This run uses the IHP SG13G2 PDK with a modified .lib file. The gates' delay, capacitance and power values were changed, so the results differ from those of the original IHP SG13G2. The other PDK files (.lef, .gds, wire RC) are unchanged.

**config.mk**
```make
export PLATFORM = ihp-sg13g2
export DESIGN_NAME = glb_arbiter
export DESIGN_NICKNAME = d
export VERILOG_FILES = /design/src/rtl/glb_arbiter.sv
export SDC_FILE = /design/constraint.sdc
export NUM_CORES = 1
export LEC_CHECK = 0
export ABC_AREA = 0
export BUFFER_PORTS_ARGS = -buffer_cell sg13g2_buf_2
export CAP_MARGIN = 20
export CORE_ASPECT_RATIO = 1.75
export CORE_MARGIN = 18
export CORE_UTILIZATION = 48
export CTS_BUF_LIST = sg13g2_buf_8 sg13g2_buf_16
export CTS_CLUSTER_SIZE = 6
export DETAILED_ROUTE_END_ITERATION = 10
export GPL_ROUTABILITY_DRIVEN = 0
export LIB_FILES = /design/modified/sg13g2_stdcell_typ_1p20V_25C.lib
export PLACE_DENSITY = 0.83
export SYNTH_ARGS = -nofsm -noshare
export SYNTH_HDL_FRONTEND = slang
export SYNTH_SLANG_ARGS = --single-unit
```
**constraint.sdc**
```tcl
create_clock -name clk -period 1 [get_ports clk]
set_input_delay 0 -clock clk [delete_from_list [all_inputs] [get_ports clk]]
set_output_delay 0 -clock clk [all_outputs]
set_load 0.05 [all_outputs]
```
**src/rtl/glb_arbiter.sv**
```systemverilog
// glb_arbiter: round-robin arbiter with burst lock sharing one GLB SRAM port among DMA, token read and psum write-back.
module glb_arbiter #(
    parameter int ADDR_WIDTH = 14,
    parameter int DATA_WIDTH = 32,
    parameter int BURST_MAX  = 16
) (
    input  logic                    clk,
    input  logic                    rst,
    input  logic [2:0]              req_valid,
    input  logic [2:0]              req_we,
    input  logic [2:0]              req_lock,
    input  logic [3*ADDR_WIDTH-1:0] req_addr,
    input  logic [3*DATA_WIDTH-1:0] req_wdata,
    output logic [2:0]              req_ready,
    output logic [2:0]              rsp_valid,
    output logic [DATA_WIDTH-1:0]   rsp_rdata,
    output logic                    sram_ceb,
    output logic                    sram_web,
    output logic [ADDR_WIDTH-1:0]   sram_addr,
    output logic [DATA_WIDTH-1:0]   sram_wdata,
    input  logic [DATA_WIDTH-1:0]   sram_rdata,
    output logic [15:0]             conflict_cnt
);
    typedef enum logic {IDLE, LOCKED} state_t;
    state_t state, state_next;
    logic [1:0] rr_ptr, rr_next, owner, owner_next, c0, c1, c2, gnt_idx;
    logic [7:0] burst_cnt, cnt_next, cnt_new;
    logic       own_hold, xfer, conflict;
    logic       tag1_v, tag2_v;
    logic [1:0] tag1_idx, tag2_idx;

    assign c0 = rr_ptr;
    assign c1 = (rr_ptr == 2'd2) ? 2'd0 : rr_ptr + 2'd1;
    assign c2 = (rr_ptr == 2'd0) ? 2'd2 : rr_ptr - 2'd1;
    // an owner that drops valid releases the lock in that same cycle
    assign own_hold = (state == LOCKED) && req_valid[owner];
    assign gnt_idx  = own_hold ? owner : req_valid[c0] ? c0 : req_valid[c1] ? c1 : c2;
    assign xfer     = ~rst && |req_valid;
    assign req_ready = xfer ? 3'b001 << gnt_idx : 3'b000;
    assign conflict = (req_valid[0] & req_valid[1]) | (req_valid[0] & req_valid[2]) | (req_valid[1] & req_valid[2]);
    assign cnt_new  = own_hold ? burst_cnt + 8'd1 : 8'd1;

    always_comb begin
        state_next = state;
        owner_next = owner;
        cnt_next   = burst_cnt;
        rr_next    = rr_ptr;
        if (xfer) begin
            rr_next    = (gnt_idx == 2'd2) ? 2'd0 : gnt_idx + 2'd1;
            state_next = (req_lock[gnt_idx] && cnt_new < 8'(BURST_MAX)) ? LOCKED : IDLE;
            owner_next = gnt_idx;
            cnt_next   = cnt_new;
        end else begin
            state_next = IDLE;
        end
    end

    always_ff @(posedge clk) begin
        if (rst) begin
            state        <= IDLE;
            owner        <= 2'd0;
            burst_cnt    <= 8'd0;
            rr_ptr       <= 2'd0;
            sram_ceb     <= 1'b1;
            sram_web     <= 1'b1;
            sram_addr    <= '0;
            sram_wdata   <= '0;
            tag1_v       <= 1'b0;
            tag1_idx     <= 2'd0;
            tag2_v       <= 1'b0;
            tag2_idx     <= 2'd0;
            conflict_cnt <= 16'd0;
        end else begin
            state     <= state_next;
            owner     <= owner_next;
            burst_cnt <= cnt_next;
            rr_ptr    <= rr_next;
            sram_ceb  <= ~xfer;
            sram_web  <= ~(xfer && req_we[gnt_idx]);
            if (xfer) begin
                sram_addr  <= req_addr[gnt_idx*ADDR_WIDTH +: ADDR_WIDTH];
                sram_wdata <= req_wdata[gnt_idx*DATA_WIDTH +: DATA_WIDTH];
            end
            tag1_v   <= xfer && !req_we[gnt_idx];
            tag1_idx <= gnt_idx;
            tag2_v   <= tag1_v;
            tag2_idx <= tag1_idx;
            if (conflict && conflict_cnt != 16'hFFFF)
                conflict_cnt <= conflict_cnt + 16'd1;
        end
    end

    assign rsp_valid = tag2_v ? 3'b001 << tag2_idx : 3'b000;
    assign rsp_rdata = sram_rdata;
endmodule

```
**ihp-sg13g2_excerpts/config.mk**
```make
# From ihp-sg13g2/config.mk (excerpt)
# The design's config.mk overrides what is set with ?=.
export DONT_USE_CELLS += \
sg13g2_lgcp_1 \
sg13g2_sighold \
sg13g2_slgcp_1 \
sg13g2_dfrbp_2
export CORE_MARGIN ?= 17.5
export PLACE_DENSITY ?= 0.65
export MIN_ROUTING_LAYER    ?= Metal2
export MAX_ROUTING_LAYER    ?= Metal5
```
**ihp-sg13g2_excerpts/tech.lef**
```lef
# From ihp-sg13g2/lef/sg13g2_tech.lef (excerpt)
LAYER Metal2
  TYPE ROUTING ;
  DIRECTION VERTICAL ;
  PITCH 0.48 ;
  WIDTH 0.20 ;
END Metal2
LAYER Metal3
  TYPE ROUTING ;
  DIRECTION HORIZONTAL ;
  PITCH 0.42 ;
  WIDTH 0.20 ;
END Metal3
LAYER Metal4
  TYPE ROUTING ;
  DIRECTION VERTICAL ;
  PITCH 0.48 ;
  WIDTH 0.20 ;
END Metal4
LAYER Metal5
  TYPE ROUTING ;
  DIRECTION HORIZONTAL ;
  PITCH 0.42 ;
  WIDTH 0.20 ;
END Metal5
# From ihp-sg13g2/lef/sg13g2_stdcell.lef (excerpt)
SITE CoreSite
  CLASS CORE ;
  SIZE 0.48 BY 3.78 ;
END CoreSite
```
**ihp-sg13g2_excerpts/setRC.tcl**
```tcl
# From ihp-sg13g2/setRC.tcl (excerpt)
# kohm/um and pF/um, for estimates until the routed wires are extracted.
set_layer_rc -layer Metal2 -resistance 2.53519E-03 -capacitance 1.69121E-04
set_layer_rc -layer Metal3 -resistance 1.54329E-03 -capacitance 1.82832E-04
set_layer_rc -layer Metal4 -resistance 6.31424E-04 -capacitance 1.66454E-04
set_layer_rc -layer Metal5 -resistance 6.84051E-04 -capacitance 8.57431E-05
set_wire_rc -signal -resistance 2.07259E-03 -capacitance 1.73072E-04
set_wire_rc -clock -resistance 2.48603E-03 -capacitance 1.44812E-04
```
**ihp-sg13g2_excerpts/modified/cells.lib**
```liberty
/* modified .lib: these are not the original PDK's values */
/* An excerpt, not the whole library; the values are the modified ones that the flow read. It holds,
   for a selection of cell families, the type with the most total area after synthesis (run 1). Some
   cells of the worst setup path after layout (run 1) are included. Delay tables are given for some
   arcs of that path, cut to the rows and columns near its slews and loads. Of an arc's conditions,
   only those that set its delay on the path are kept. The other tables are samples, cut to their
   first index points. Other cells, attributes and tables are omitted. */
/* /design/modified/sg13g2_stdcell_typ_1p20V_25C.lib (modified) */
library (sg13g2_stdcell_typ_1p20V_25C) {
  delay_model : table_lookup;
  capacitive_load_unit (1,pf);
  leakage_power_unit : "1pW";
  time_unit : "1ns";
  voltage_unit : "1V";
  input_threshold_pct_fall : 50;
  input_threshold_pct_rise : 50;
  nom_voltage : 1.2;
  output_threshold_pct_fall : 50;
  output_threshold_pct_rise : 50;
  slew_lower_threshold_pct_fall : 20;
  slew_lower_threshold_pct_rise : 20;
  slew_upper_threshold_pct_fall : 80;
  slew_upper_threshold_pct_rise : 80;
  power_lut_template (POWER_7x7ds1) {
    variable_1 : input_transition_time;
    variable_2 : total_output_net_capacitance;
  }
  lu_table_template (TIMING_DELAY_7x7ds1) {
    variable_1 : input_net_transition;
    variable_2 : total_output_net_capacitance;
  }
  power_lut_template (passive_POWER_7x1ds1) {
    variable_1 : input_transition_time;
  }
  cell (sg13g2_a21o_1) {
    area : 12.7008;
    cell_leakage_power : 235.861;
    pin (X) {
      direction : "output";
      function : "((A1*A2)+B1)";
      max_capacitance : 0.3;
      timing () {
        related_pin : "B1";
        timing_sense : positive_unate;
        timing_type : combinational;
        when : "(A1 * !A2)";
        cell_fall (TIMING_DELAY_7x7ds1) {
          index_1 ("0.0186, 0.0966");
          index_2 ("0.001, 0.0234");
          values ( \
            "0.0748164, 0.128445", \
            "0.101717, 0.155654" \
          );
        }
      }
    }
    pin (A1) {
      direction : "input";
      capacitance : 0.00252735;
      rise_capacitance : 0.00252028;
      fall_capacitance : 0.00253443;
    }
    pin (A2) {
      direction : "input";
      capacitance : 0.00261083;
      rise_capacitance : 0.00265179;
      fall_capacitance : 0.00256985;
    }
    pin (B1) {
      direction : "input";
      capacitance : 0.00244742;
      rise_capacitance : 0.00250724;
      fall_capacitance : 0.0023876;
    }
  }
  cell (sg13g2_a22oi_1) {
    area : 10.8486;
    pin (Y) {
      direction : "output";
      function : "!((A1*A2)+(B1*B2))";
      max_capacitance : 0.3;
      timing () {
        related_pin : "A1";
        timing_sense : negative_unate;
        timing_type : combinational;
        when : "(A2 * B1)";
        cell_rise (TIMING_DELAY_7x7ds1) {
          index_1 ("0.0186, 0.0966");
          index_2 ("0.001, 0.0234");
          values ( \
            "0.0448825, 0.154006", \
            "0.0680832, 0.18165" \
          );
        }
      }
    }
    pin (A1) {
      direction : "input";
      capacitance : 0.00288636;
      rise_capacitance : 0.00286493;
      fall_capacitance : 0.00290778;
    }
    pin (A2) {
      direction : "input";
      capacitance : 0.00287899;
      rise_capacitance : 0.00292677;
      fall_capacitance : 0.00283123;
    }
    pin (B1) {
      direction : "input";
      capacitance : 0.00282522;
      rise_capacitance : 0.0029528;
      fall_capacitance : 0.00269765;
    }
    pin (B2) {
      direction : "input";
      capacitance : 0.00280431;
      rise_capacitance : 0.00286327;
      fall_capacitance : 0.00274536;
    }
  }
  cell (sg13g2_and2_1) {
    area : 9.072;
    cell_leakage_power : 231.185;
    pin (X) {
      direction : "output";
      function : "(A*B)";
      max_capacitance : 0.3;
      timing () {
        related_pin : "A";
        timing_sense : positive_unate;
        timing_type : combinational;
        cell_rise (TIMING_DELAY_7x7ds1) {
          index_1 ("0.0186, 0.0966");
          index_2 ("0.001, 0.0234, 0.039");
          values ( \
            "0.0444193, 0.0905049, 0.119786", \
            "0.0659864, 0.112724, 0.141954" \
          );
        }
      }
    }
    pin (A) {
      direction : "input";
      capacitance : 0.00221203;
      rise_capacitance : 0.0022136;
      fall_capacitance : 0.00221044;
    }
    pin (B) {
      direction : "input";
      capacitance : 0.00220642;
      rise_capacitance : 0.00225286;
      fall_capacitance : 0.00215998;
    }
  }
  cell (sg13g2_buf_1) {
    area : 7.2576;
    cell_leakage_power : 195.261;
    pin (X) {
      direction : "output";
      function : "A";
      max_capacitance : 0.3;
    }
    pin (A) {
      direction : "input";
      capacitance : 0.0024671;
      rise_capacitance : 0.00249908;
      fall_capacitance : 0.00243511;
    }
  }
  cell (sg13g2_buf_2) {
    area : 9.072;
    pin (X) {
      direction : "output";
      function : "A";
      max_capacitance : 0.6;
      timing () {
        related_pin : "A";
        timing_sense : positive_unate;
        timing_type : combinational;
        cell_rise (TIMING_DELAY_7x7ds1) {
          index_1 ("0.0186, 0.0966, 0.174");
          index_2 ("0.001, 0.0468, 0.078, 0.1296");
          values ( \
            "0.0409299, 0.0921275, 0.124076, 0.1766", \
            "0.0682611, 0.120248, 0.152161, 0.204649", \
            "0.0859451, 0.139013, 0.170975, 0.223528" \
          );
        }
      }
    }
    pin (A) {
      direction : "input";
      capacitance : 0.00285499;
      rise_capacitance : 0.00290267;
      fall_capacitance : 0.00280732;
    }
  }
  cell (sg13g2_dfrbpq_1) {
    area : 48.9888;
    cell_leakage_power : 546.252;
    pin (Q) {
      direction : "output";
      function : "IQ";
      max_capacitance : 0.3;
    }
    pin (CLK) {
      direction : "input";
      capacitance : 0.00321283;
      rise_capacitance : 0.00344445;
      fall_capacitance : 0.00294261;
      internal_power () {
        rise_power (passive_POWER_7x1ds1) {
          index_1 ("0.0186, 0.0966, 0.174");
          values ( \
            "0.0119305, 0.0115133, 0.0115419" \
          );
        }
      }
    }
    pin (D) {
      direction : "input";
      capacitance : 0.00164676;
      rise_capacitance : 0.00163505;
      fall_capacitance : 0.00165848;
    }
    pin (RESET_B) {
      direction : "input";
      capacitance : 0.00590053;
      rise_capacitance : 0.00591204;
      fall_capacitance : 0.00589092;
    }
    ff (IQ,IQN) {
      clear : "RESET_B'";
      clocked_on : "CLK";
      next_state : "D";
    }
  }
  cell (sg13g2_dfrbpq_2) {
    area : 50.8032;
    pin (Q) {
      direction : "output";
      function : "IQ";
      max_capacitance : 0.6;
      timing () {
        related_pin : "CLK";
        timing_sense : non_unate;
        timing_type : rising_edge;
        cell_fall (TIMING_DELAY_7x7ds1) {
          index_1 ("0.0186, 0.0966, 0.174");
          index_2 ("0.001, 0.0468");
          values ( \
            "0.0884019, 0.12146", \
            "0.108318, 0.141337", \
            "0.121735, 0.154752" \
          );
        }
      }
    }
    pin (CLK) {
      direction : "input";
      capacitance : 0.00322371;
      rise_capacitance : 0.00345572;
      fall_capacitance : 0.00295302;
    }
    pin (D) {
      direction : "input";
      capacitance : 0.001651;
      rise_capacitance : 0.00163946;
      fall_capacitance : 0.00166256;
    }
    pin (RESET_B) {
      direction : "input";
      capacitance : 0.00595164;
      rise_capacitance : 0.00596365;
      fall_capacitance : 0.00594162;
    }
    ff (IQ,IQN) {
      clear : "RESET_B'";
      clocked_on : "CLK";
      next_state : "D";
    }
  }
  cell (sg13g2_inv_1) {
    area : 5.4432;
    cell_leakage_power : 93.8748;
    pin (Y) {
      direction : "output";
      function : "!(A)";
      max_capacitance : 0.3;
      timing () {
        related_pin : "A";
        timing_sense : negative_unate;
        timing_type : combinational;
        cell_rise (TIMING_DELAY_7x7ds1) {
          index_1 ("0.0186, 0.0966, 0.174");
          index_2 ("0.001, 0.0234, 0.039");
          values ( \
            "0.01748, 0.0721624, 0.108916", \
            "0.0338584, 0.108272, 0.146491", \
            "0.0420404, 0.136876, 0.179551" \
          );
        }
      }
    }
    pin (A) {
      direction : "input";
      capacitance : 0.00312552;
      rise_capacitance : 0.00318193;
      fall_capacitance : 0.00306912;
    }
  }
  cell (sg13g2_mux2_1) {
    area : 18.144;
    cell_leakage_power : 389.216;
    pin (X) {
      direction : "output";
      function : "(!S*A0)+(S*A1)";
      max_capacitance : 0.3;
      timing () {
        related_pin : "A0";
        timing_sense : positive_unate;
        timing_type : combinational;
        cell_rise (TIMING_DELAY_7x7ds1) {
          index_1 ("0.0186, 0.0966, 0.174");
          index_2 ("0.001, 0.0234");
          values ( \
            "0.0427694, 0.0810001", \
            "0.0619949, 0.100406", \
            "0.0750777, 0.113972" \
          );
        }
      }
      internal_power () {
        related_pin : "S";
        rise_power (POWER_7x7ds1) {
          index_1 ("0.0186, 0.0966, 0.174");
          index_2 ("0.001, 0.0234, 0.039");
          values ( \
            "0.00653527, 0.00680931, 0.00682911", \
            "0.00646951, 0.00672965, 0.00677169", \
            "0.00644705, 0.00665621, 0.00670056" \
          );
        }
      }
    }
    pin (A0) {
      direction : "input";
      capacitance : 0.00280836;
      rise_capacitance : 0.00285124;
      fall_capacitance : 0.00276546;
    }
    pin (A1) {
      direction : "input";
      capacitance : 0.00291346;
      rise_capacitance : 0.00295617;
      fall_capacitance : 0.00287074;
    }
    pin (S) {
      direction : "input";
      capacitance : 0.00510081;
      rise_capacitance : 0.00514756;
      fall_capacitance : 0.00505407;
    }
  }
  cell (sg13g2_nand2_1) {
    area : 7.2576;
    cell_leakage_power : 121.056;
    pin (Y) {
      direction : "output";
      function : "!(A*B)";
      max_capacitance : 0.3;
      internal_power () {
        related_pin : "B";
        rise_power (POWER_7x7ds1) {
          index_1 ("0.0186, 0.0966");
          index_2 ("0.001, 0.0234, 0.039");
          values ( \
            "0.0015537, 0.00167122, 0.00165156", \
            "0.00143219, 0.00156279, 0.00156693" \
          );
        }
      }
    }
    pin (A) {
      direction : "input";
      capacitance : 0.00314566;
      rise_capacitance : 0.00319113;
      fall_capacitance : 0.0031002;
    }
    pin (B) {
      direction : "input";
      capacitance : 0.00324615;
      rise_capacitance : 0.00337467;
      fall_capacitance : 0.00311762;
    }
  }
  cell (sg13g2_nand2b_1) {
    area : 9.072;
    pin (Y) {
      direction : "output";
      function : "!(!A_N*B)";
      max_capacitance : 0.3;
      timing () {
        related_pin : "A_N";
        timing_sense : positive_unate;
        timing_type : combinational;
        cell_fall (TIMING_DELAY_7x7ds1) {
          index_1 ("0.0186, 0.0966");
          index_2 ("0.001, 0.0234, 0.039");
          values ( \
            "0.0538793, 0.13647, 0.191578", \
            "0.081578, 0.164679, 0.219919" \
          );
        }
      }
    }
    pin (A_N) {
      direction : "input";
      capacitance : 0.00244398;
      rise_capacitance : 0.00247659;
      fall_capacitance : 0.00241136;
    }
    pin (B) {
      direction : "input";
      capacitance : 0.00329765;
      rise_capacitance : 0.00342664;
      fall_capacitance : 0.00316867;
    }
  }
  cell (sg13g2_nand3_1) {
    area : 9.072;
    pin (Y) {
      direction : "output";
      function : "!(A*B*C)";
      max_capacitance : 0.3;
      timing () {
        related_pin : "B";
        timing_sense : negative_unate;
        timing_type : combinational;
        cell_fall (TIMING_DELAY_7x7ds1) {
          index_1 ("0.0186, 0.0966, 0.174");
          index_2 ("0.001, 0.0234");
          values ( \
            "0.0458507, 0.162233", \
            "0.0681988, 0.191836", \
            "0.0829357, 0.218965" \
          );
        }
      }
    }
    pin (A) {
      direction : "input";
      capacitance : 0.00313895;
      rise_capacitance : 0.00317816;
      fall_capacitance : 0.00309974;
    }
    pin (B) {
      direction : "input";
      capacitance : 0.00328034;
      rise_capacitance : 0.00339525;
      fall_capacitance : 0.00316544;
    }
    pin (C) {
      direction : "input";
      capacitance : 0.0032473;
      rise_capacitance : 0.00337927;
      fall_capacitance : 0.00311532;
    }
  }
  cell (sg13g2_nor2_1) {
    area : 7.2576;
    cell_leakage_power : 85.4112;
    pin (Y) {
      direction : "output";
      function : "!(A+B)";
      max_capacitance : 0.3;
      timing () {
        related_pin : "A";
        timing_sense : negative_unate;
        timing_type : combinational;
        cell_rise (TIMING_DELAY_7x7ds1) {
          index_1 ("0.0186, 0.0966, 0.174");
          index_2 ("0.001, 0.0234");
          values ( \
            "0.0281051, 0.115854", \
            "0.0439591, 0.136707", \
            "0.0525736, 0.154901" \
          );
        }
      }
    }
    pin (A) {
      direction : "input";
      capacitance : 0.00343597;
      rise_capacitance : 0.00340376;
      fall_capacitance : 0.00346817;
    }
    pin (B) {
      direction : "input";
      capacitance : 0.00329854;
      rise_capacitance : 0.00338183;
      fall_capacitance : 0.00321523;
    }
  }
  cell (sg13g2_o21ai_1) {
    area : 9.072;
    cell_leakage_power : 138.038;
    pin (Y) {
      direction : "output";
      function : "!((A1+A2)*B1)";
      max_capacitance : 0.3;
      timing () {
        related_pin : "A1";
        timing_sense : negative_unate;
        timing_type : combinational;
        cell_fall (TIMING_DELAY_7x7ds1) {
          index_1 ("0.0186, 0.0966");
          index_2 ("0.001, 0.0234, 0.039");
          values ( \
            "0.034757, 0.106038, 0.154572", \
            "0.0549092, 0.132416, 0.181301" \
          );
        }
      }
    }
    pin (A1) {
      direction : "input";
      capacitance : 0.00397843;
      rise_capacitance : 0.00408773;
      fall_capacitance : 0.00386913;
    }
    pin (A2) {
      direction : "input";
      capacitance : 0.00394191;
      rise_capacitance : 0.0041625;
      fall_capacitance : 0.00372132;
    }
    pin (B1) {
      direction : "input";
      capacitance : 0.00378736;
      rise_capacitance : 0.00389355;
      fall_capacitance : 0.00368118;
    }
  }
  cell (sg13g2_or2_1) {
    area : 9.072;
    cell_leakage_power : 179.236;
    pin (X) {
      direction : "output";
      function : "(A+B)";
      max_capacitance : 0.3;
      timing () {
        related_pin : "A";
        timing_sense : positive_unate;
        timing_type : combinational;
        cell_rise (TIMING_DELAY_7x7ds1) {
          index_1 ("0.0186, 0.0966, 0.174");
          index_2 ("0.001, 0.0234");
          values ( \
            "0.035511, 0.0770748", \
            "0.0589242, 0.100818", \
            "0.0740231, 0.116464" \
          );
        }
      }
    }
    pin (A) {
      direction : "input";
      capacitance : 0.00190094;
      rise_capacitance : 0.00189366;
      fall_capacitance : 0.00190821;
    }
    pin (B) {
      direction : "input";
      capacitance : 0.00176878;
      rise_capacitance : 0.0018087;
      fall_capacitance : 0.00172886;
    }
  }
  cell (sg13g2_tiehi) {
    area : 7.2576;
    cell_leakage_power : 85.3572;
    pin (L_HI) {
      direction : "output";
      function : "1";
    }
  }
  cell (sg13g2_xor2_1) {
    area : 14.5152;
    cell_leakage_power : 417.686;
    pin (X) {
      direction : "output";
      function : "(A^B)";
      max_capacitance : 0.3;
      timing () {
        related_pin : "A";
        timing_sense : non_unate;
        timing_type : combinational;
        cell_rise (TIMING_DELAY_7x7ds1) {
          index_1 ("0.0186, 0.0966");
          index_2 ("0.001, 0.0234, 0.039");
          values ( \
            "0.0305376, 0.0991468, 0.146137", \
            "0.0454166, 0.116359, 0.163502" \
          );
        }
      }
    }
    pin (A) {
      direction : "input";
      capacitance : 0.00476857;
      rise_capacitance : 0.00482533;
      fall_capacitance : 0.00471181;
    }
    pin (B) {
      direction : "input";
      capacitance : 0.00426256;
      rise_capacitance : 0.00432992;
      fall_capacitance : 0.00419519;
    }
  }
}
```
# results with the modified .lib
### Yosys cells after proc, flatten, opt, wreduce, memory -nomap -nowiden

Index checks and enable logic that the tools add are counted.

| storage, ports and cells | value |
|---|---|
| register bits | 83 |
| bits in latches | 0 |
| bits in writable memories | 0 |
| ROM bits | 0 |
| input bits | 181 |
| output and inout port bits | 102 |
| word-level logic and storage cells | 69 |
| memories kept | 0 |

| operators by class | value |
|---|---|
| add/subtract/negate cells | 5 |
| multiply operators | 1 |
| divide/modulo/power cells | 0 |
| $lt $le $gt $ge | 5 |
| equality and inequality tests | 3 |
| shift-type cells | 4 |
| muxes and demuxes | 20 |
| bitwise logic cells | 8 |
| reduce and logical (&&, ||, !) cells | 10 |

Operators by type and width:

| cell | count |
|---|---|
| $shiftx 96x8->32 | 1 |
| $shiftx 42x7->14 | 1 |
| $add 16x1->16 const B | 1 |
| $ne 16x16->1 const B | 1 |
| $lt 2x3->1 const B | 4 |
| $mux 2 | 6 |
| $bmux 1 s2 | 5 |
| $add 8x1->8 const B | 1 |
| $lt 8x5->1 const B | 1 |
| $mux 8 | 1 |
| $logic_and 1x1->1 | 6 |
| $mux 1 | 6 |
| $mux 3 | 2 |
| $shl 1x2->3 const A | 2 |
| $mul 2x3->5 const B | 1 |
| $add 2x1->2 const B | 2 |
| $eq 2x2->1 const B | 2 |
| $and 1x1->1 | 3 |
| $not 1->1 | 3 |
| $reduce_or 3->1 | 1 |
| $logic_not 2->1 | 1 |
| $or 1x1->1 | 2 |
| $reduce_or 2->1 | 1 |
| $sub 2x1->2 const B | 1 |
| $logic_not 1->1 | 1 |

### Depth between registers and ports, before layout

Gate-level depths: netlist (run 1).

| depth | value |
|---|---|
| depth in word-level cells | 11 |
| depth in mapped cells | 11 |
| depth with buffers taken out | 6 |

### Worst setup path after synthesis (run 1)

No wires, ideal clock.

| path | value |
|---|---|
| kind | register to output |
| start point | register owner[0] |
| end point | output port req_ready[0] |
| arrival time | 907 ps |
| data required time | 1000 ps |
| slack | 93 ps |
| stages on the path, launching flop included | 12 |
| buffers on the path | 5 |
| cell sequence | dfrbpq_1 buf_4 nand2b_1 nand3b_1 nand3_1 buf_2 a22oi_1 buf_2 buf_8 buf_8 nand2_1 nor2_1 |

| on the way | value |
|---|---|
| longest elaborated chain between the ends | 6 |

Ends and longest elaborated chain:

| what | RTL line | RTL |
|---|---|---|
| start, declared | 26 | `logic [1:0] rr_ptr, rr_next, owner, owner_next, c0, c1, c2, gnt_idx;` |
| start signal, assigned | 75 | `owner <= owner_next;` |
| $bmux 1 s2 | 36 | `assign own_hold = (state == LOCKED) && req_valid[owner];` |
| $mux 1 (not written as such) | 36 |  |
| $logic_and 1x1->1 | 36 |  |
| $mux 2 * | 37 | `assign gnt_idx = own_hold ? owner : req_valid[c0] ? c0 : req_valid[c1] ? c1 : c2;` |
| $shl 1x2->3 * | 39 | `assign req_ready = xfer ? 3'b001 << gnt_idx : 3'b000;` |
| $mux 3 * | 39 |  |
| end, declared | 14 | `output logic [2:0] req_ready,` |

Mark *: on every way between the ends. The rest lies on a longest branch, timed or not. The select of a mux whose other input is x is not followed.

### Worst setup path after layout (run 1)

| path | value |
|---|---|
| start point | register owner[0] |
| end point | register sram_wdata[5] |

| on the way | value |
|---|---|
| longest elaborated chain between the ends | 5 |

Ends and longest elaborated chain:

| what | RTL line | RTL |
|---|---|---|
| $bmux 1 s2 | 36 |  |
| $mux 1 (not written as such) | 36 |  |
| $logic_and 1x1->1 | 36 |  |
| $mux 2 * | 37 |  |
| $shiftx 96x8->32 * | 82 | `sram_wdata <= req_wdata[gnt_idx*DATA_WIDTH +: DATA_WIDTH];` |
| end signal, assigned | 82 |  |
| end, declared | 20 | `output logic [DATA_WIDTH-1:0] sram_wdata,` |

Marks and branches as above.
A chain may end at the register's enable or synchronous reset.

### Use of the excerpt's cells after synthesis (run 1)

Cells by type:

| cell type | count | area of all instances (um2) |
|---|---|---|
| dfrbpq_1 | 82 | 4017.1 |
| mux2_1 | 47 | 852.8 |
| nand2_1 | 105 | 762.0 |
| a21o_1 | 44 | 558.8 |
| o21ai_1 | 55 | 499.0 |
| buf_1 | 56 | 406.4 |
| nor2_1 | 38 | 275.8 |
| xor2_1 | 7 | 101.6 |
| nand3_1 | 10 | 90.7 |
| and2_1 | 8 | 72.6 |
| inv_1 | 11 | 59.9 |
| buf_2 | 6 | 54.4 |
| nand2b_1 | 4 | 36.3 |
| or2_1 | 4 | 36.3 |
| a22oi_1 | 3 | 32.5 |
| tiehi | 1 | 7.3 |
| types not in the excerpt (15) | 86 | 1068.7 |
| total | 567 | 8932.2 |

### Slew, load and delay along the final worst setup path (run 1)

Extracted parasitics: loads include the wires, and delays are computed at the effective capacitance, not at the whole load.

| launch | value |
|---|---|
| kind | register to register |
| clock arrival at the launching flip-flop | 0.2140 ns |

Arc by arc:

| cell type | pins | edge in and out | wire delay to the input (ns) | input transition (ns) | fanout | load capacitance (pF) | cell delay (ns) |
|---|---|---|---|---|---|---|---|
| dfrbpq_2 | CLK to Q | rise to fall | 0.0000 | 0.0204 | 7 | 0.0367 | 0.1143 |
| nand2b_1 | A_N to Y | fall to fall | 0.0007 | 0.0366 | 2 | 0.0099 | 0.0931 |
| nand3b_1 | B to Y | fall to rise | 0.0002 | 0.0617 | 1 | 0.0067 | 0.0542 |
| nand3_1 | B to Y | rise to fall | 0.0001 | 0.0441 | 2 | 0.0061 | 0.0803 |
| a22oi_1 | A1 to Y | fall to rise | 0.0000 | 0.0660 | 2 | 0.0112 | 0.1098 |
| buf_2 | A to X | rise to rise | 0.0002 | 0.1060 | 3 | 0.0237 | 0.0960 |
| buf_2 | A to X | rise to rise | 0.0006 | 0.0438 | 6 | 0.0341 | 0.0868 |
| buf_2 | A to X | rise to rise | 0.0003 | 0.0575 | 8 | 0.0596 | 0.1182 |
| o21ai_1 | A1 to Y | rise to fall | 0.0022 | 0.0932 | 1 | 0.0076 | 0.0767 |
| a21o_1 | B1 to X | fall to fall | 0.0001 | 0.0506 | 1 | 0.0073 | 0.1010 |

| end of the path | value |
|---|---|
| arrival time | 1.1486 ns |
| data required time | 1.1545 ns |
| slack | 0.0059 ns |

# results with the modified .lib
==> out/summary.txt, run 1 <==
Vias/cell: 6.19
Synth-to-Final Area Change: 62.5%
Synth cell count leaders: nand2_1, dfrbpq_1, buf_1, o21ai_1, mux2_1
Hold Crit Class: primary input to output pin
Post-DR wirelength/cell: 33.0 microns
Total power draw: 11.2 mW
Sequential power share: 48.7%
Diodes inserted: 0
Slew headroom: 91.4%
Crit-path slowest cell: buf_2
Synth Instances: 567
Clock-pin slew on the worst setup and hold paths: 0.02 ns
Failing checks: max-fanout violations
Area contributors post-synth: dfrbpq_1, mux2_1, nand2_1
Clk pwr share: 29.6%
DPL Wire Length: 19.4 mm
Starting Density: 48.9%
Most numerous cell in the Yosys netlist: nand2_1
1st-iter DRT viols: 665
Non-filler cells, final: 1029
Final min period: 0.994 ns
Crit path DAT: 1.15 ns
Main synth FF type: dfrbpq_1
DRC: 0
Run status: finished with violations
Yosys cell types: 31
Startpoint Class: register
Achievable frequency: 1010 MHz
Inserted Clock Buffers: 17
CP Max Fanout: 8
Leakage power: 608 nW
Die Footprint: 0.0301 sq mm
Critical Path Most Common Cell: buf_2
Placed insts: 856
# setup viols final: 0
Hold Slack: 0.0000406 ns
Routed wire length: 34.0 mm
Post-synthesis instance area: 0.00893 sq mm
Total clock sinks: 82
FILL cells: 606
Remaining global-route overflow: 0
Yosys top cell area share: 45.0%
Routed Antenna Nets: 0
Rows: 47
First-pass GRT wire length: 49.4 mm
Crit path cell chain: nand2b_1 -> nand3b_1 -> nand3_1 -> a22oi_1 -> buf_2 -> buf_2 -> buf_2 -> o21ai_1 -> a21o_1
Worst r2r src: owner[0]$_SDFFE_PP0P_
Proportion of layout cells with a drive suffix above 1: 26.4%
Comb pwr share: 21.7%
Metal2 WL: 16.7 mm
Total core area: 0.0182 sq mm
R2R depth: 9
Switch share: 25.5%
WP data required: 1.15 ns
Tapcells: 0
WHS Path Cells: 0
Pwr per Cell Area: 772 mW/mm^2
Fin Clk Skew: 0.00775 ns
Nets: 1198
Hold_sp: sram_rdata[16]
WS Path Type: register to register
Syn_area_per_cell: 15.8 sq um
IO Port Bufs: 218
Vias in the first global route: 6247
Max Root-Sink Buffers: 2
Die W: 139 microns
P_sw: 2.85 mW
Routed wl Metal4: 4.18 mm
Routed wl Metal3: 13.1 mm
Final Core Density: 79.5%
RR Endpoint: sram_wdata[5]$_SDFFE_PP0P_
Hold worst-path end: rsp_rdata[16]
Seq/Total Area, Yosys: 45.0%
Initial antenna violation count: 0
Multi-input logic area: 0.00409 sq mm
Yosys reg bits: 82
Final hold violation count: 0
# Max-Cap Violations: 0
Vias: 6369
Max-fanout violation count: 1
Final period utilization: 99.4%
Slowest stage delay, CP: 0.12 ns
Fin area: 0.0145 sq mm
Die Ht: 216 microns
Post-synth top area cell: dfrbpq_1
Largest net degree at the start of global routing: 17
CTS tree: done
Slew Viols, Final: 0
Root buffer cell: buf_8
H-tree depth: 4
Peak supply drop: 0.00770 V
Worst-Skew Late Latency: 0.22 ns
Tot GR Track Use: 15.1%
Warnings, synthesis: 1
Setup crit end kind: register
Detailed Routing Iterations Pass 1: 4
Dpl cell area: 0.0113 sq mm
Power Internal: 8.36 mW
Reg2reg setup slack: 0.006 ns
Slew at the pin closest to its max-slew limit: 0.216 ns
Reg area: 0.00402 sq mm
Num ports: 283
## worst max-delay path by stage
| stage | from | cells after the start | slack (ns) | end |
|---|---|---|---|---|
| 5_1_grt | owner[0]$_SDFFE_PP0P_ | 9 | -0.02 | sram_wdata[0]$_SDFFE_PP0P_ |
| 3_5_place_dp | owner[0]$_SDFFE_PP0P_ | 8 | 0.06 | sram_wdata[30]$_SDFFE_PP0P_ |
| 2_1_floorplan | owner[0]$_SDFFE_PP0P_ | 11 | 0.09 | req_ready[0] |
| 6_report | owner[0]$_SDFFE_PP0P_ | 9 | 0.006 | sram_wdata[5]$_SDFFE_PP0P_ |
| 3_3_place_gp | owner[0]$_SDFFE_PP0P_ | 8 | 0.10 | sram_wdata[30]$_SDFFE_PP0P_ |
| 4_1_cts | owner[0]$_SDFFE_PP0P_ | 8 | 0.003 | req_ready[0] |
## cells by family (layout without fill, tap and decap cells)
logic type | Yosys count | after routing | share of synthesized area [%]
AND/OR/NAND/NOR | 217 | 217 | 20.0
AO/OA/AOI/OAI | 123 | 123 | 14.5
buffers and inverters | 87 | 468 | 9.32
flip-flops | 82 | 82 | 45.0
multiplexers | 47 | 47 | 9.55
XOR/XNOR | 10 | 10 | 1.63
other | 1 | 82 | 0.0813
## layout make-up
| cell class | count | share of cell area [%] |
|---|---|---|
| Clock buffer | 17 | 5.16 |
| Clock inverter | 14 | 0.525 |
| Inverter | 11 | 0.413 |
| Multi-Input combinational cell | 397 | 28.2 |
| Sequential cell | 82 | 27.7 |
| Tie cell | 82 | 4.10 |
| Timing Repair Buffer | 426 | 33.9 |
## cells in the final DEF, fill, tap and decap left out, types with 7 or more instances in the layout
cell / instances
a21o_1: 44
a21oi_1: 18
and2_1: 7
buf_1: 43
buf_16: 16
buf_2: 231
buf_4: 9
buf_8: 7
dfrbpq_1: 79
dlygate4sd3_1: 137
inv_1: 25
mux2_1: 47
nand2_1: 104
nand3_1: 10
nor2_1: 37
nor2b_1: 11
nor3_1: 13
o21ai_1: 55
tiehi: 82
xor2_1: 7
## registers in the layout, indices dropped and copies added, names as in the netlist
| register | flops |
|---|---|
| burst_cnt | 8 |
| sram_ceb | 1 |
| tag2_idx | 2 |
| sram_wdata | 32 |
| c0 | 1 |
| tag1_v | 1 |
| tag2_v | 1 |
| owner | 2 |
| sram_addr | 14 |
| sram_web | 1 |
| conflict_cnt | 16 |
| state | 1 |
| tag1_idx | 2 |
## power groups by stage
stage | logic, mW | clock network (mW) | registers, mW
2_1_floorplan | 0.960 | 0 | 5.89
3_3_place_gp | 1.85 | 0 | 5.43
3_5_place_dp | 1.89 | 0 | 5.45
4_1_cts | 2.21 | 3.32 | 5.42
5_1_grt | 2.54 | 3.47 | 5.48
6_report | 2.44 | 3.31 | 5.46
## critical path: cells and delay by family (launching register included)
| kind | cells | cell delay [ns] |
|---|---|---|
| and+or+nand+nor | 3 | 0.22 |
| AOI/OAI and AO/OA | 3 | 0.29 |
| DFF | 1 | 0.11 |
| buffers and inverters | 3 | 0.31 |
## routing by layer
| metal | vias up | part of all wire [%] | track usage, % |
|---|---|---|---|
| Metal3 | 556 | 39 | 20.0 |
| Metal5 | - | 0.14 | 0 |
| Metal4 | 4 | 12 | 3.37 |
| Metal1 | 2777 | - | - |
| Metal2 | 3032 | 49 | 40.0 |
## stage by stage
stage               TNS [ns]  setup WS, ns
finish                     0       0.00591
global route          -0.114       -0.0189
CTS                        0       0.00329
detailed placement         0        0.0640
global placement           0         0.103
floorplan                  0        0.0930
## repair_timing
item                                    in CTS  in global routing
endpoints found under the setup margin       3                 50
hold buffers                               137                  0
setup buffers                                3                  2
resized for setup                            4                 25
hold endpoints to repair                    51                  0
pin swaps                                    2                  2
(Power assumes the default switching activity.)
==> run 2, diff against run 1 <==
--- a/config.mk
+++ b/config.mk
@@ -10,13 +10,13 @@
 export CAP_MARGIN = 20
 export CORE_ASPECT_RATIO = 1.75
 export CORE_MARGIN = 18
-export CORE_UTILIZATION = 48
+export CORE_UTILIZATION = 30
 export CTS_BUF_LIST = sg13g2_buf_8 sg13g2_buf_16
 export CTS_CLUSTER_SIZE = 6
 export DETAILED_ROUTE_END_ITERATION = 10
 export GPL_ROUTABILITY_DRIVEN = 0
 export LIB_FILES = /design/modified/sg13g2_stdcell_typ_1p20V_25C.lib
-export PLACE_DENSITY = 0.83
+export PLACE_DENSITY = 0.55
 export SYNTH_ARGS = -nofsm -noshare
 export SYNTH_HDL_FRONTEND = slang
 export SYNTH_SLANG_ARGS = --single-unit
# results with the modified .lib
==> run 2 against run 1 <==
- the run still ends with max-fanout violations unresolved
- cell count up 0.19%
- core utilization decreased by 30 points
- sequential cell count stayed put
- combinational power is 5% lower
- via count is 17% lower
- critical path type unchanged
- critical endpoint is now sram_addr[1]$_SDFFE_PP0P_
==> out/summary.txt, run 2 (synthesized netlist as in run 1, its figures left out) <==
Run status: finished with violations
Failing checks: max-fanout violations
R2R depth: 9 (unchanged)
Root buffer cell: buf_8
Most frequent cells in the layout: buf_2, dlygate4sd3_1, nand2_1
Startpoint Class: register
Vias in the first global route: 5523 (-12%)
First-pass GRT wire length: 39.2 mm (-21%)
Routed wire length: 26.1 mm (-23%)
Hold Crit Class: primary input to output pin
Max-fanout violation count: 1 (unchanged)
Fin area: 0.0146 sq mm (+0.55%)
# setup viols final: 0 (unchanged)
Post-DR wirelength/cell: 25.3 microns (-23%)
DRC: 0 (unchanged)
Rows: 60 (+28%)
Nets: 1200 (+0.17%)
Slew at the pin closest to its max-slew limit: 0.232 ns (+0.0164 ns)
Slew Viols, Final: 0 (unchanged)
DP Worst Slack: 0.0416 ns (-0.0224 ns)
Tapcells: 0 (unchanged)
1st-iter DRT viols: 236 (-65%)
H-tree depth: 4 (unchanged)
WS Path Type: register to register
Crit path DAT: 1.10 ns (-0.05 ns)
Synth-to-Final Area Change: 63.4%
Tot GR Track Use: 8.03% (-7.1 points)
DPL Wire Length: 18.7 mm (-3.5%)
Fin Clk Skew: 0.0141 ns (+0.00636 ns)
Dpl cell area: 0.0113 sq mm (+0.24%)
# Max-Cap Violations: 0 (unchanged)
IO Port Bufs: 218 (unchanged)
Final hold violation count: 0 (unchanged)
Die Ht: 264 microns (+22%)
CP Max Fanout: 8 (unchanged)
Largest net degree at the start of global routing: 17 (unchanged)
Routed Antenna Nets: 0 (unchanged)
Final period utilization: 94.3% (-5.1 points)
Fin worst setup slack: 0.0569 ns (+0.0509 ns)
Die Footprint: 0.0440 sq mm (+46%)
Num ports: 283 (unchanged)
Inserted Clock Buffers: 17 (unchanged)
Final min period: 0.943 ns (-0.0509 ns)
Total clock sinks: 82 (unchanged)
WHS Path Cells: 0 (unchanged)
Remaining global-route overflow: 0 (unchanged)
CTS tree: done
Clock-pin slew on the worst setup and hold paths: 0.02 ns (about the same)
Largest regs: sram_wdata x32, conflict_cnt x16, sram_addr x14
Final Core Density: 49.5% (-30 points)
Setup crit end kind: register
FILL cells: 1684 (+180%)
Detailed Routing Iterations Pass 1: 4 (unchanged)
Achievable frequency: 1060 MHz (+5.4%)
Crit path cell chain: nand2b_1 -> a21oi_1 -> o21ai_1 -> buf_8 -> buf_2 -> buf_8 -> buf_2 -> mux2_1 -> a21o_1
Diodes inserted: 0 (unchanged)
Vias: 5255 (-17%)
Initial antenna violation count: 0 (unchanged)
Crit-path slowest cell: dfrbpq_1
Max Root-Sink Buffers: 2 (unchanged)
Die W: 166 microns (+20%)
Slew headroom: 90.7% (-0.66 points)
Max reg flops: 32 (unchanged)
Worst-Skew Late Latency: 0.22 ns (about the same)
Most common cell after layout, fill and taps aside: buf_2
Slowest stage delay, CP: 0.13 ns (about the same)
Fin Setup TNS: 0 ns (unchanged)
WP data required: 1.16 ns (about the same)
Leakage power: 1580 nW (+160%)
Proportion of layout cells with a drive suffix above 1: 26.4% (-0.051 points)
Total core area: 0.0295 sq mm (+62%)
Vias/cell: 5.10 (-18%)
RSZ-0062 raised after global routing: no
Starting Density: 30.3% (-19 points)
Peak supply drop: 0.0130 V (+69%)
Biggest register: sram_wdata
Pwr per Cell Area: 757 mW/mm^2 (-2.0%)
Total power draw: 11.0 mW (-1.5%)
[run 2: cell types whose count changed in the layout (fill, tap and decap cells not counted), moves of 2 or more]
cell | previous run | this run
buf_4 | 9 | 7
buf_8 | 7 | 10
buf_1 | 43 | 39
dlygate4sd3_1 | 137 | 141
[run 2: repair_timing]
action	in CTS	in global routing
setup buffers	1	7
gates resized for setup	4	16
hold buffers	142	0
pin swaps	1	4
endpoints found under the setup margin	2	24
hold endpoints to repair	49	0
[run 2: area by class of cell]
cell class	instances	area, sq um	area share, %
multi-input cells	397	4090	28.0
clock buffers	17	749	5.13
flip-flops and latches	82	4020	27.6
clock inverters	14	76.2	0.522
inverters	11	59.9	0.410
tie cells	82	595	4.08
repair buffers	428	5000	34.3
[run 2: final timing paths]
kind                          startpoint                        end  slack [ns]
setup / recovery   owner[1]$_SDFFE_PP0P_  sram_addr[1]$_SDFFE_PP0P_        0.06
hold / removal            sram_rdata[15]              rsp_rdata[15]     0.00004
setup reg to reg   owner[1]$_SDFFE_PP0P_  sram_addr[1]$_SDFFE_PP0P_        0.06
hold reg to reg   tag1_idx[0]$_SDFF_PP0_     tag2_idx[0]$_SDFF_PP0_        0.14
[run 2: per-layer routing]
metal / routed length, microns / GRT usage (%)
Metal5: 7 / 0
Metal2: 13900 / 20.7
Metal4: 756 / 0.324
Metal3: 11500 / 12.2
[run 2: per-stage QoR]
| step | hold WS, ns | cells |
|---|---|---|
| 6_report | 0.0000389 | 1031 |
| 5_1_grt | 0.000324 | 1031 |
| 2_1_floorplan | 0.0765 | 648 |
| 4_1_cts | 0.000199 | 1025 |
| 3_5_place_dp | 0.000199 | 851 |
| 3_3_place_gp | 0.000199 | 851 |
[run 2: critical path, delay by kind of cell, from the launching register on]
| family | cells | cell delay, ns |
|---|---|---|
| and+or+nand+nor | 1 | 0.07 |
| buffers and inverters | 4 | 0.31 |
| DFF | 1 | 0.13 |
| AOI/OAI and AO/OA | 3 | 0.27 |
| muxes | 1 | 0.10 |
[run 2: report_power, final]
part / switching [mW] / total [mW] / internal, mW
Clock: 1.24 / 3.32 / 2.08
Sequential: 0.131 / 5.42 / 5.28
Combinational: 1.30 / 2.31 / 1.00
